### config.mk
export PLATFORM = asap7
export DESIGN_NAME = mem_port_arbiter
export DESIGN_NICKNAME = d
export VERILOG_FILES = /design/src/rtl/mem_arb_pkg.sv /design/src/rtl/arb_priority.sv /design/src/rtl/mem_port_arbiter.sv
export SDC_FILE = /design/constraint.sdc
export NUM_CORES = 1
export LEC_CHECK = 0
export BUFFER_PORTS_ARGS = -buffer_cell BUFx2_ASAP7_75t_R
export CORE_MARGIN = 1
export CORE_UTILIZATION = 44
export CORNER = WC
export DETAILED_ROUTE_END_ITERATION = 10
export PLACE_DENSITY = 0.71
export SLEW_MARGIN = 10
export SYNTH_ARGS = -nofsm -noshare
export SYNTH_HDL_FRONTEND = slang
export SYNTH_SLANG_ARGS = --single-unit
### constraint.sdc
# times in ps, capacitances in fF
create_clock -name clk -period 1450 [get_ports clk]
set_clock_uncertainty 20 [all_clocks]
set_input_delay 72.5 -clock clk [delete_from_list [all_inputs] [get_ports clk]]
set_output_delay 72.5 -clock clk [all_outputs]
set_load 1 [all_outputs]
### src/rtl/mem_arb_pkg.sv
// mem_arb_pkg: shared encodings for the memory port arbiter
package mem_arb_pkg;
    typedef enum logic {ST_IDLE, ST_ACCESS} state_t;
    typedef enum logic {PORT_IF, PORT_D} port_t;
    localparam logic [31:0] ERR_RDATA = 32'h0;
endpackage

### src/rtl/arb_priority.sv
// arb_priority: D-first pick with a starvation override that lets IF win
module arb_priority
    import mem_arb_pkg::*;
#(
    parameter int STARVE_LIMIT = 4
) (
    input  logic clk,
    input  logic rst,
    input  logic req_if,
    input  logic req_d,
    input  logic grant_fire,
    output logic grant_if,
    output logic grant_d
);
    logic [3:0] starve;
    assign grant_if = req_if & (~req_d | (starve == 4'(STARVE_LIMIT)));
    assign grant_d = req_d & ~grant_if;
    // count D wins over a waiting IF; any IF grant clears the count
    always_ff @(posedge clk or posedge rst)
        if (rst) starve <= '0;
        else if (grant_fire & grant_if) starve <= '0;
        else if (grant_fire & grant_d & req_if) starve <= starve + 4'd1;
endmodule

### src/rtl/mem_port_arbiter.sv
// mem_port_arbiter: shares one single-ported memory between fetch and load/store ports
module mem_port_arbiter
    import mem_arb_pkg::*;
#(
    parameter int STARVE_LIMIT = 4,
    parameter int TIMEOUT = 16
) (
    input  logic        clk,
    input  logic        rst,
    input  logic        if_req,
    input  logic [31:0] if_addr,
    output logic [31:0] if_rdata,
    output logic        if_valid,
    input  logic        d_req,
    input  logic        d_we,
    input  logic        d_byte,
    input  logic [31:0] d_addr,
    input  logic [31:0] d_wdata,
    output logic [31:0] d_rdata,
    output logic        d_valid,
    output logic        if_stall,
    output logic        d_stall,
    output logic        mem_en,
    output logic        mem_we,
    output logic        mem_byte,
    output logic [31:0] mem_addr,
    output logic [31:0] mem_wdata,
    input  logic [31:0] mem_rdata,
    input  logic        mem_ack,
    output logic        bus_err
);
    state_t     state;
    port_t      owner;
    logic [7:0] tcnt;
    logic       grant_if, grant_d, idle, misal, expire;
    assign idle = state == ST_IDLE;
    assign misal = ~d_byte & (d_addr[1:0] != 2'b00);
    assign expire = tcnt == 8'(TIMEOUT - 1);
    assign if_stall = if_req & ~if_valid;
    assign d_stall = d_req & ~d_valid;
    // a port completing this cycle is masked so its still-held req is not re-granted
    arb_priority #(.STARVE_LIMIT(STARVE_LIMIT)) u_pri (
        .clk(clk),
        .rst(rst),
        .req_if(if_req & ~if_valid),
        .req_d(d_req & ~d_valid),
        .grant_fire(idle),
        .grant_if(grant_if),
        .grant_d(grant_d)
    );
    // access FSM: grant and latch in IDLE, wait for ack or timeout in ACCESS
    always_ff @(posedge clk or posedge rst) begin
        if (rst) begin
            state <= ST_IDLE;
            owner <= PORT_IF;
            tcnt <= '0;
            mem_en <= 1'b0;
            mem_we <= 1'b0;
            mem_byte <= 1'b0;
            mem_addr <= '0;
            mem_wdata <= '0;
            if_rdata <= '0;
            d_rdata <= '0;
            if_valid <= 1'b0;
            d_valid <= 1'b0;
            bus_err <= 1'b0;
        end else begin
            if_valid <= 1'b0;
            d_valid <= 1'b0;
            if (idle) begin
                if (grant_d & misal) begin
                    d_valid <= 1'b1;
                    d_rdata <= ERR_RDATA;
                    bus_err <= 1'b1;
                end else if (grant_if | grant_d) begin
                    state <= ST_ACCESS;
                    mem_en <= 1'b1;
                    tcnt <= '0;
                    owner <= grant_d ? PORT_D : PORT_IF;
                    mem_addr <= grant_d ? d_addr : if_addr;
                    mem_wdata <= grant_d ? d_wdata : '0;
                    mem_we <= grant_d & d_we;
                    mem_byte <= grant_d & d_byte;
                end
            end else if (mem_ack | expire) begin
                state <= ST_IDLE;
                mem_en <= 1'b0;
                bus_err <= bus_err | ~mem_ack;
                if (owner == PORT_D) begin
                    d_valid <= 1'b1;
                    if (~mem_ack | ~mem_we) d_rdata <= mem_ack ? mem_rdata : ERR_RDATA;
                end else begin
                    if_valid <= 1'b1;
                    if_rdata <= mem_ack ? mem_rdata : ERR_RDATA;
                end
            end else begin
                tcnt <= tcnt + 8'd1;
            end
        end
    end
endmodule

Word-level counts from Yosys, hierarchy flattened. Cells that the tools add are included.

Output and inout bits: 136. Flip-flop bits (word level): 148.

Reduce and logical (&&, ||, !) cells: 10. Add/subtract/negate cells: 2. Equality and inequality tests: 7. Multiplexer cells: 33. Bitwise gates (word level): 26.

Operator list (count): two-way mux 32 bit (8); two-way mux 8 bit (4); two-way mux 1 bit (19); AND reduction 3 bit (4); bitwise AND 1 bit (11); inverter 1 bit (10); adder 8 x 1 -> 8 bit (second input constant) (1); == test 8 x 4 -> 1 bit (second input constant) (1); two-way mux 4 bit (2); nonzero test 2 bit (4); != test 2 x 1 -> 1 bit (second input constant) (3); OR 1 bit (5); adder 4 x 1 -> 4 bit (second input constant) (1); == test 4 x 3 -> 1 bit (second input constant) (1); != test 2 bit (second input constant) (2); AND reduction 4 bit (1); AND reduction 2 bit (1).

Depth between registers and ports, before layout. Gate-level depths: netlist of run 1.

Word-level depth: 11. Depth in mapped cells: 8. Gate-level depth less buffers: 5.

Cells and area by module. A second synthesis of run 1 with hierarchy kept.

Cell total of the unflattened synthesis: 725. Area, all modules: 104.349 µm².

By module, submodules not included: mem_port_arbiter (seq. area each 54.588 µm², area an instance 100.296 µm², instances 1, cells an instance 691); arb_priority (seq. area each 1.516 µm², area an instance 4.053 µm², instances 1, cells an instance 34).

Worst setup path after synthesis of run 1. OpenSTA, ideal clock, no wires.

Path type: register -> register. From: register tcnt[0]. To: register d_rdata[0]. Arrival: 443.4 ps. Buffers on the path: 2. Setup slack: 952.7 ps. Required time: 1396.1 ps. Stages on the path, launching flop included: 8. Cell sequence: DFFASRHQNx1 > BUFx3 > OR4x1 > OA31x2 > AOI221x1 > BUFx3 > AND4x1 > AO21x2.

Longest elaborated chain between the ends: 4.

RTL lines: start, declared (line mem_port_arbiter.sv:34) `logic [7:0] tcnt;`; start signal, assigned (line mem_port_arbiter.sv:97) `tcnt <= tcnt + 8'd1;`; == test 8 x 4 -> 1 bit (line mem_port_arbiter.sv:38) `assign expire = tcnt == 8'(TIMEOUT - 1);`; OR 1 bit (line mem_port_arbiter.sv:85) `end else if (mem_ack | expire) begin`; != test 2 x 1 -> 1 bit (no source line); AND reduction 4 bit (no source line); end signal, assigned (line mem_port_arbiter.sv:91) `if (~mem_ack | ~mem_we) d_rdata <= mem_ack ? mem_rdata : ERR_RDATA;`; end, declared (line mem_port_arbiter.sv:19) `output logic [31:0] d_rdata,`.

No other way between the ends. A chain may end at the register's enable or synchronous reset.

Worst setup path in the final report of run 1.
From: register tcnt[0]. To: register d_rdata[9].

The elaborated chain is that of the path after synthesis.

==> results of run 1 <==
[what timing repair did]
| item | CTS | global route |
|---|---|---|
| endpoints found under the setup margin | 0 | 0 |
| hold endpoints to repair | 194 | 12 |
| resized for setup | 0 | 0 |
| hold buffers | 137 | 12 |
[synthesized netlist by cell type (3+ instances only)]
master	instances
OR4x1	4
AO21x2	27
OR3x1	3
AO21x1	79
INVx1	148
AND4x1	66
NOR2x1	7
NAND2x1	47
AND2x2	4
OAI21x1	7
AND3x1	35
AO32x1	35
DFFASRHQNx1	148
BUFx2	87
AOI21x1	3
OR2x2	3
BUFx3	7
OA21x2	34
[cells in the final DEF, fill, tap and decap left out, drive strengths merged, types with 3 or more instances in the layout]
master     count
AND2           4
AND3          35
AND4          66
AO21         106
AO32          35
AOI21          3
BUF          452
CKINVDC        5
DFFASRHQN    148
INV          156
NAND2         47
NOR2           7
OA21          34
OAI21          7
OR2            3
OR3            3
OR4            4
TIEHI        148
[metal layers]
layer | GRT usage | up-vias
M1 | - | 3361
M7 | 0 | -
M3 | 0.202 | 770
M6 | 0 | 0
M4 | 0.0547 | 140
M2 | 0.237 | 4905
M5 | 0.0312 | 0
[per-stage QoR]
stage / instances / cell area [um^2] / power, mW
final: 1390 / 147 / 0.479
after global routing: 1390 / 147 / 0.497
after CTS: 1376 / 146 / 0.477
after detailed placement: 1207 / 129 / 0.383
after global placement: 1207 / 129 / 0.381
after floorplan: 905 / 112 / 0.334
[sequential cells by signal, indices dropped and copies added (netlist names)]
signal and cells:
d_rdata 32, owner 1, mem_addr 32, mem_en 1, u_pri.starve 4, state 1
mem_byte 1, bus_err 1, d_valid 1, mem_we 1, if_rdata 32, mem_wdata 32
if_valid 1, tcnt 8
[cells by family after synthesis]
logic type | count (synthesis)
other cells | 1
flops | 148
xor+xnor | 2
simple gates | 172
compound gates | 193
buf+inv | 242
[worst min-delay path by stage]
stage                     cells after the start             to   startpoint
final                                         4  mem_wdata[30]  d_wdata[30]
after global routing                          4  mem_wdata[30]  d_wdata[30]
after CTS                                     4   mem_wdata[5]   d_wdata[5]
after detailed placement                      1       mem_byte     mem_byte
after global placement                        1       mem_byte     mem_byte
after floorplan                               1       mem_byte     mem_byte
[power by group through the flow]
stage / Sequential, mW / Clock, mW / Combinational, mW
after CTS: 0.169 / 0.0896 / 0.219
after floorplan: 0.167 / 0 / 0.167
final: 0.169 / 0.0884 / 0.222
after global routing: 0.171 / 0.0925 / 0.234
after global placement: 0.170 / 0 / 0.212
after detailed placement: 0.171 / 0 / 0.213
[layout make-up]
class                   instances  area share
clock buffers                  19      0.0253
clock inverters                13      0.0167
inverters                     148      0.0444
multi-input cells             367       0.247
flip-flops and latches        148       0.382
well taps                     114      0.0226
tie cells                     148      0.0440
repair buffers                433       0.219
[worst register-to-register path, stage delays in order (launching register included)]
cell	delay, ps
DFFASRHQNx1	128
OR4x1	65
OA31x2	85
AOI221x1	32
BUFx2	96
NAND2x1	37
BUFx2	101
AO21x2	76
==> flow_metrics.tcl, run 1 <==
set metrics [dict create \
    clockPowerShare 0.184 \
    cp.buffers_inverters 2 \
    die_area_um2 307 \
    postSynthCellCount 758 \
    synth-simple-area-share 0.153 \
    start_util 0.445 \
    clock_latency_ps 122 \
    fin_util 0.619 \
    worstReg2RegStart "tcnt[0]" \
    drc 0 \
    fp.dieW_um 17.5 \
    crit_top_cell "BUFx2" \
    wl_per_cell_um 1.99 \
    die_y_um 17.5 \
    path_clk_slew_ps 25 \
    drt_iter0_drc 228 \
    grt_util_all_layers 0.106 \
    grt_first_pass_wirelength_um 4230 \
    wl_m2_um 939 \
    cp_slowest_cell "DFFASRHQNx1" \
    tns_ps 0 \
    r2r_end "d_rdata[9]" \
    cts_buffers 17 \
    setup_viol 0 \
    fillCellCount 1217 \
    layout_setup_ws_ps 778 \
    startpoint "tcnt[0]" \
    hold_violations 0 \
    maxCapViolations 0 \
    synth_area_leaders "DFFASRHQNx1 (53%), AO21x1 (6.5%), AND4x1 (6.4%)" \
    grt_max_degree 98 \
    worstMarginPinSlew_ps 265 \
    synth_comb_area_leader "compound AO/OA/AOI/OAI gates" \
    detail-route-antenna-nets 0 \
    seqPwrFrac 0.351 \
    syn_area_per_cell_um2 0.140 \
    routed-wl-m4_um 435 \
    multi_input_area_um2 36.3 \
    grt_pass1_vias 8453 \
    swShare 0.366 \
    arrival_ps 741 \
    ys_async_sr_fraction 1.00 \
    yosys.area.top_type "DFFASRHQNx1" \
    cts_setup_buffers 0 \
    cts_sinks 148 \
    cts_tree "done" \
    vias 9176 \
    clock_path_buffers 2 \
    cp-end-kind "flop" \
    cts_root_buf "BUFx4" \
    hold_slack_ps 6.44 \
    vias_per_cell 6.60 \
    htreeDepth 4 \
    start_kind "flop" \
    synth_cell_types 28 \
    yosys_most_used_dff "DFFASRHQNx1" \
    r2r_cells 7 \
    rrSetupSlack_ps 778 \
    rsz0062_at_grt "no" \
    combPwrFrac 0.464 \
    p_int_uw 302 \
    yosysWarnings 1 \
    drt_first_pass_iters 4 \
    crit_cells 7 \
    cp_slowest_stage_delay_ps 128 \
    num-nets-final 1398 \
    dpl.hpwl_um 1800 \
    ys_ff_latch 148 \
    clock.fmax_mhz 1490 \
    rows 57 \
    area_growth_syn_to_layout_pct 38.9 \
    gp_congestion 0.553 \
    worstPathRequired_ps 1519 \
    seq_area_frac_synth 0.530 \
    m3_length_um 1270 \
    crit_chain "OR4x1, OA31x2, AOI221x1, BUFx2, NAND2x1, BUFx2, AO21x2" \
    slew_headroom 0.173 \
    maxSlewViolCount 0 \
    routed_wl_um 2760 \
    routed.top_layer "M5" \
    crit_end "d_rdata[9]" \
    min_period_ps 672 \
    drive_gt1_frac 0.425 \
    overflow 0 \
    path_class "flop to flop" \
    max-vdd-ir-drop_v 0.00116 \
    netlist.area_leader.share 0.530 \
    netlist_area_um2 106 \
    regArea_um2 56.1 \
    ios 271 \
    synth-compound-area-share 0.187 \
    core-area_um2 238 \
    portBuffers 270 \
    p_switching_uw 176 \
    synth_xor_area_frac 0.00303 \
    cp_top_family "buffers and inverters" \
    power.density_nw_per_um2 3260 \
    crit_fanout 33 \
    status "completed" \
    timing.final.crit_share 0.463 \
    hp-class "input pin to flop" \
    diodes 0 \
    synthAdderAreaFrac 0 \
    power_leakage_nw 1410 \
    dpl_worst_slack_ps 731 \
]
No activity file was read; power rests on OpenSTA's default activity.
==> run 2: changes to the inputs <==
--- a/config.mk
+++ b/config.mk
@@ -5,6 +5,7 @@
 export SDC_FILE = /design/constraint.sdc
 export NUM_CORES = 1
 export LEC_CHECK = 0
+export ABC_AREA = 1
 export BUFFER_PORTS_ARGS = -buffer_cell BUFx2_ASAP7_75t_R
 export CORE_MARGIN = 1
 export CORE_UTILIZATION = 44
==> constraint.sdc (replaced) <==
# times in ps, capacitances in fF
create_clock -name clk -period 620 [get_ports clk]
set_clock_uncertainty 20 [all_clocks]
set_input_delay 31 -clock clk [delete_from_list [all_inputs] [get_ports clk]]
set_output_delay 31 -clock clk [all_outputs]
set_load 1 [all_outputs]
==> run 2 against run 1 <==
Count of clock-buffer cells in the layout up 1. Cell count is 28% higher. Register-to-register slack got worse by 710 ps. Design area up 20%. Setup slack got worse by 710 ps. Die area up 5.4%. Non-clock buffer count increased by 284. Hold slack got worse by 5.1 ps.
==> flow_metrics.tcl, run 2 <==
set metrics [dict create \
    portBuffers 270 \
    yosys_most_used_dff "DFFASRHQNx1" \
    synth_cell_types 27 \
    swShare 0.378 \
    cts_sinks 148 \
    cts_buffers 17 \
    combPwrFrac 0.523 \
    netlist.area_leader.share 0.499 \
    status "completed" \
    yosysWarnings 1 \
    yosys.area.top_type "DFFASRHQNx1" \
    crit_fanout 64 \
    grt_pass1_vias 9176 \
    path_class "flop to flop" \
    synth_most_common_cell "INVx1" \
    start_kind "flop" \
    drc 0 \
    area_growth_syn_to_layout_pct 57.2 \
    power.density_nw_per_um2 7000 \
    cts_root_buf "BUFx4" \
    power_leakage_nw 1830 \
    vias 10618 \
    diodes 0 \
    clock.fmax_mhz 1800 \
    arrival_ps 653 \
    maxCapViolations 0 \
    ios 271 \
    max-vdd-ir-drop_v 0.00305 \
    syn_area_per_cell_um2 0.139 \
    htreeDepth 4 \
    dp_cells 1311 \
    clockPowerShare 0.167 \
    layout_commonest_cell "BUFx2" \
    hold_slack_ps 1.34 \
    cts_setup_buffers 0 \
    ys_ff_latch 148 \
    routed_wl_um 3300 \
    worstPathRequired_ps 716 \
    p_switching_uw 467 \
    setup_viol 0 \
    seqPwrFrac 0.310 \
    core-area_um2 249 \
    gp_congestion 0.555 \
    mostFrequentLayoutCells "BUFx2 (707), INVx1 (214), DFFASRHQNx1 (148), TIEHIx1 (148), AO21x1 (69)" \
    maxSlewViolCount 0 \
    synth_common_cells "INVx1 (216), DFFASRHQNx1 (148), AO21x1 (70)" \
    die_area_um2 323 \
    drt_iter0_drc 144 \
    final_cells 1776 \
    num-nets-final 1782 \
    cts_tree "done" \
    tns_ps 0 \
    grt_max_degree 65 \
    detail-route-antenna-nets 0 \
    fp.dieW_um 18.0 \
    drt_first_pass_iters 4 \
    grt_util_all_layers 0.109 \
    timing.final.crit_share 0.897 \
    ys_async_sr_fraction 1.00 \
    fin_util 0.708 \
    overflow 0 \
    slew_headroom 0.220 \
    worstMarginPinSlew_ps 250 \
    start_util 0.450 \
    path_clk_slew_ps 24 \
    fillCellCount 1131 \
    clock_path_buffers 2 \
    drive_gt1_frac 0.506 \
    synth_area_leaders "DFFASRHQNx1 (50%), INVx1 (8.4%), AO21x1 (5.4%)" \
    hp-class "input pin to flop" \
    hold_violations 0 \
    wl_per_cell_um 1.86 \
    grt_first_pass_wirelength_um 4560 \
    postSynthCellCount 810 \
    vias_per_cell 5.98 \
    cp-end-kind "flop" \
    clock_latency_ps 127 \
    dpl.hpwl_um 1940 \
    netlist_area_um2 112 \
    rsz0062_at_grt "no" \
    min_period_ps 556 \
    die_y_um 18.0 \
    p_int_uw 767 \
    rows 58 \
    seq_area_frac_synth 0.499 \
]
run 2: cell families after synthesis:
family / synth area share
buf+inv: 0.122
simple gates: 0.177
compound gates: 0.194
flops: 0.499
xor+xnor: 0.00714
other cells: 0.000389
run 2: final timing paths:
check                                   from         endpoint  slack (ps)  cells past startpoint
worst min register to register       bus_err          bus_err          62                      1
min in group asynchronous                rst  u_pri.starve[3]          13                      6
max in group asynchronous                rst      d_rdata[18]         416                      7
worst min-delay path            mem_rdata[1]       d_rdata[1]           1                      6
worst max register to register      if_valid      mem_addr[5]          64                      9
worst max-delay path                if_valid      mem_addr[5]          64                      9
run 2: stage by stage:
step	power (mW)	setup slack (ps)	cell area, um^2
after detailed placement	0.902	112	139
after floorplan	0.757	159	119
final	1.24	64.0	177
after CTS	1.18	93.8	165
after global placement	0.897	122	139
after global routing	1.28	49.2	177
run 2: critical path: stages, from the launching register on:
cell	delay [ps]
DFFASRHQNx1	99
NAND2x1	53
INVx2	28
AOI21x1	33
BUFx5	100
NOR2x1	44
AO21x1	41
BUFx2	30
AO21x1	32
BUFx2	31
run 2: final cells by class:
| class | instances | area, um^2 | share of cell area |
|---|---|---|---|
| timing repair buffer | 717 | 52.7 | 0.299 |
| tap | 116 | 3.38 | 0.0192 |
| multi-input combinational | 396 | 42.5 | 0.241 |
| clock buffer | 20 | 3.95 | 0.0224 |
| clock inverter | 12 | 1.74 | 0.00982 |
| sequential | 148 | 56.1 | 0.318 |
| inverter | 219 | 9.71 | 0.0550 |
| tie | 148 | 6.47 | 0.0367 |
run 2: what timing repair did:
action                                 4_1_cts  5_1_grt
endpoints found under the hold margin      221       87
hold buffers                               269      164
setup endpoints to repair                    0        0
run 2: power by group through the flow:
stage / clock, mW / combinational, mW / sequential [mW]
after global routing: 0.215 / 0.676 / 0.388
after detailed placement: 0 / 0.517 / 0.385
after CTS: 0.208 / 0.590 / 0.381
final: 0.207 / 0.646 / 0.383
after global placement: 0 / 0.514 / 0.383
after floorplan: 0 / 0.380 / 0.377
run 2: per-layer routing:
| metal | wire length, um | vias up | global-route usage |
|---|---|---|---|
| M1 | - | 4005 | - |
| M6 | 0 | 0 | 0 |
| M3 | 1710 | 815 | 0.225 |
| M7 | 0 | - | 0 |
| M4 | 429 | 205 | 0.0554 |
| M2 | 983 | 5593 | 0.224 |
| M5 | 176 | 0 | 0.0329 |
==> run 3: changes to the inputs <==
--- a/config.mk
+++ b/config.mk
@@ -5,11 +5,11 @@
 export SDC_FILE = /design/constraint.sdc
 export NUM_CORES = 1
 export LEC_CHECK = 0
-export ABC_AREA = 1
 export BUFFER_PORTS_ARGS = -buffer_cell BUFx2_ASAP7_75t_R
 export CORE_MARGIN = 1
 export CORE_UTILIZATION = 44
 export CORNER = WC
+export CTS_CLUSTER_DIAMETER = 20
 export DETAILED_ROUTE_END_ITERATION = 10
 export PLACE_DENSITY = 0.71
 export SLEW_MARGIN = 10
==> run 3 against run 2 <==
Die area decreased by 5.1%. Largest power group unchanged. Design area decreased by 7.8%. Utilization decreased by 2.3 points. Sequential share of layout area increased by 2.7 points. First-iteration DRC count increased by 83%. Global-route usage increased by 0.64 points.
==> flow_metrics.tcl, run 3 (synthesis results as in run 1) <==
set metrics [dict create \
    worstMarginPinSlew_ps 253 \
    fp.dieW_um 17.5 \
    grt_first_pass_wirelength_um 4560 \
    die_y_um 17.5 \
    wl_per_cell_um 1.94 \
    swShare 0.359 \
    p_int_uw 779 \
    seqPwrFrac 0.325 \
    htreeDepth 4 \
    drt_iter0_drc 264 \
    grt_util_all_layers 0.116 \
    combPwrFrac 0.505 \
    cts_hold_buf 254 \
    drt_first_pass_iters 4 \
    drive_gt1_frac 0.511 \
    power.density_nw_per_um2 7470 \
    grt_max_degree 82 \
    arrival_ps 651 \
    vias_per_cell 6.42 \
    num-nets-final 1622 \
    fillCellCount 1120 \
    gp_congestion 0.558 \
    start_kind "flop" \
    clock_latency_ps 123 \
    timing.final.crit_share 0.936 \
    p_switching_uw 436 \
    mostFrequentLayoutCells "BUFx2 (649), DFFASRHQNx1 (148), TIEHIx1 (148), INVx1 (146), AO21x1 (79)" \
    cts_root_buf "BUFx4" \
    tns_ps 0 \
    cts_tree "done" \
    area_growth_syn_to_layout_pct 53.7 \
    clock_path_buffers 2 \
    power_leakage_nw 1670 \
    path_class "flop to flop" \
    cts_buffers 17 \
    detail-route-antenna-nets 0 \
    portBuffers 270 \
    grt_pass1_vias 9125 \
    cts_sinks 148 \
    status "completed" \
    maxCapViolations 0 \
    rows 57 \
    core-area_um2 238 \
    crit_fanout 65 \
    hold_violations 0 \
    min_period_ps 581 \
    maxSlewViolCount 0 \
    cp-end-kind "flop" \
    start_util 0.445 \
    path_clk_slew_ps 24 \
    cts-resized-gates 0 \
    drc 0 \
    hp-class "input pin to async pin" \
    max-vdd-ir-drop_v 0.00310 \
    dpl.hpwl_um 1850 \
    rsz0062_at_grt "no" \
    setup_viol 0 \
    cts_setup_buffers 0 \
    diodes 0 \
    finalPower_mw 1.22 \
    clockPowerShare 0.170 \
    overflow 0 \
    worstPathRequired_ps 691 \
    routed_wl_um 3140 \
    vias 10368 \
    die_area_um2 307 \
    layout_commonest_cell "BUFx2" \
    ios 271 \
    slew_headroom 0.209 \
    clock.fmax_mhz 1720 \
]
## run 3: cell types whose count changed in the layout (fill, tap and decap cells not counted), sizes merged, moves of 36 or more
cell	change
AND4	+66
AO21	+36
BUF	-59
INV	-72
NOR2	-38
OAI22	-38
## run 3: power by group through the flow
stage / sequential, mW / clock (mW) / combinational, mW
after global routing: 0.400 / 0.216 / 0.642
after CTS: 0.394 / 0.208 / 0.559
after floorplan: 0.390 / 0 / 0.389
final: 0.395 / 0.207 / 0.614
after detailed placement: 0.399 / 0 / 0.502
after global placement: 0.397 / 0 / 0.500
## run 3: per-stage QoR
stage	setup slack [ps]	cell area, um^2	hold slack [ps]	std cells	utilization
after detailed placement	84.6	130	54.1	1217	0.549
after floorplan	123	112	34.6	905	-
after CTS	59.0	155	-53.1	1503	0.651
after global routing	19.7	163	2.68	1614	0.685
final	39.5	163	10.5	1614	0.685
after global placement	90.3	130	54.0	1217	0.549
## run 3: final timing paths
path | end | startpoint | cells after the start | slack (ps)
setup / recovery | mem_addr[11] | u_pri.starve[0] | 8 | 39
hold / removal | d_rdata[0] | rst | 5 | 10
setup reg to reg | mem_addr[11] | u_pri.starve[0] | 8 | 39
hold reg to reg | mem_byte | mem_byte | 1 | 63
max in group asynchronous | mem_byte | rst | 6 | 384
min in group clk | mem_wdata[4] | d_wdata[4] | 6 | 12
## run 3: critical path: stages, from the launching register on
cell and delay (ps):
DFFASRHQNx1 121, NAND2x1 40, OR5x1 52, BUFx3 122, AND3x1 67, AO21x1 28
BUFx2 28, OA21x2 29, BUFx2 26
## run 3: final cells by class
cell class	count	area [um^2]	area share
Sequential cell	148	56.1	0.345
Timing Repair Buffer	657	48.3	0.296
Multi-Input combinational cell	367	36.3	0.223
Inverter	148	6.56	0.0403
Tie cell	148	6.47	0.0398
Clock buffer	21	4.05	0.0249
Tap cell	114	3.32	0.0204
Clock inverter	11	1.71	0.0105
## run 3: per-layer routing
layer  track usage  up-vias  wire length (um)
M1               -     3809                 -
M2           0.250     5422               952
M3           0.235      986              1560
M4          0.0520      151               497
M5          0.0327        0               120
M6               0        0                 0
M7               0        -                 0
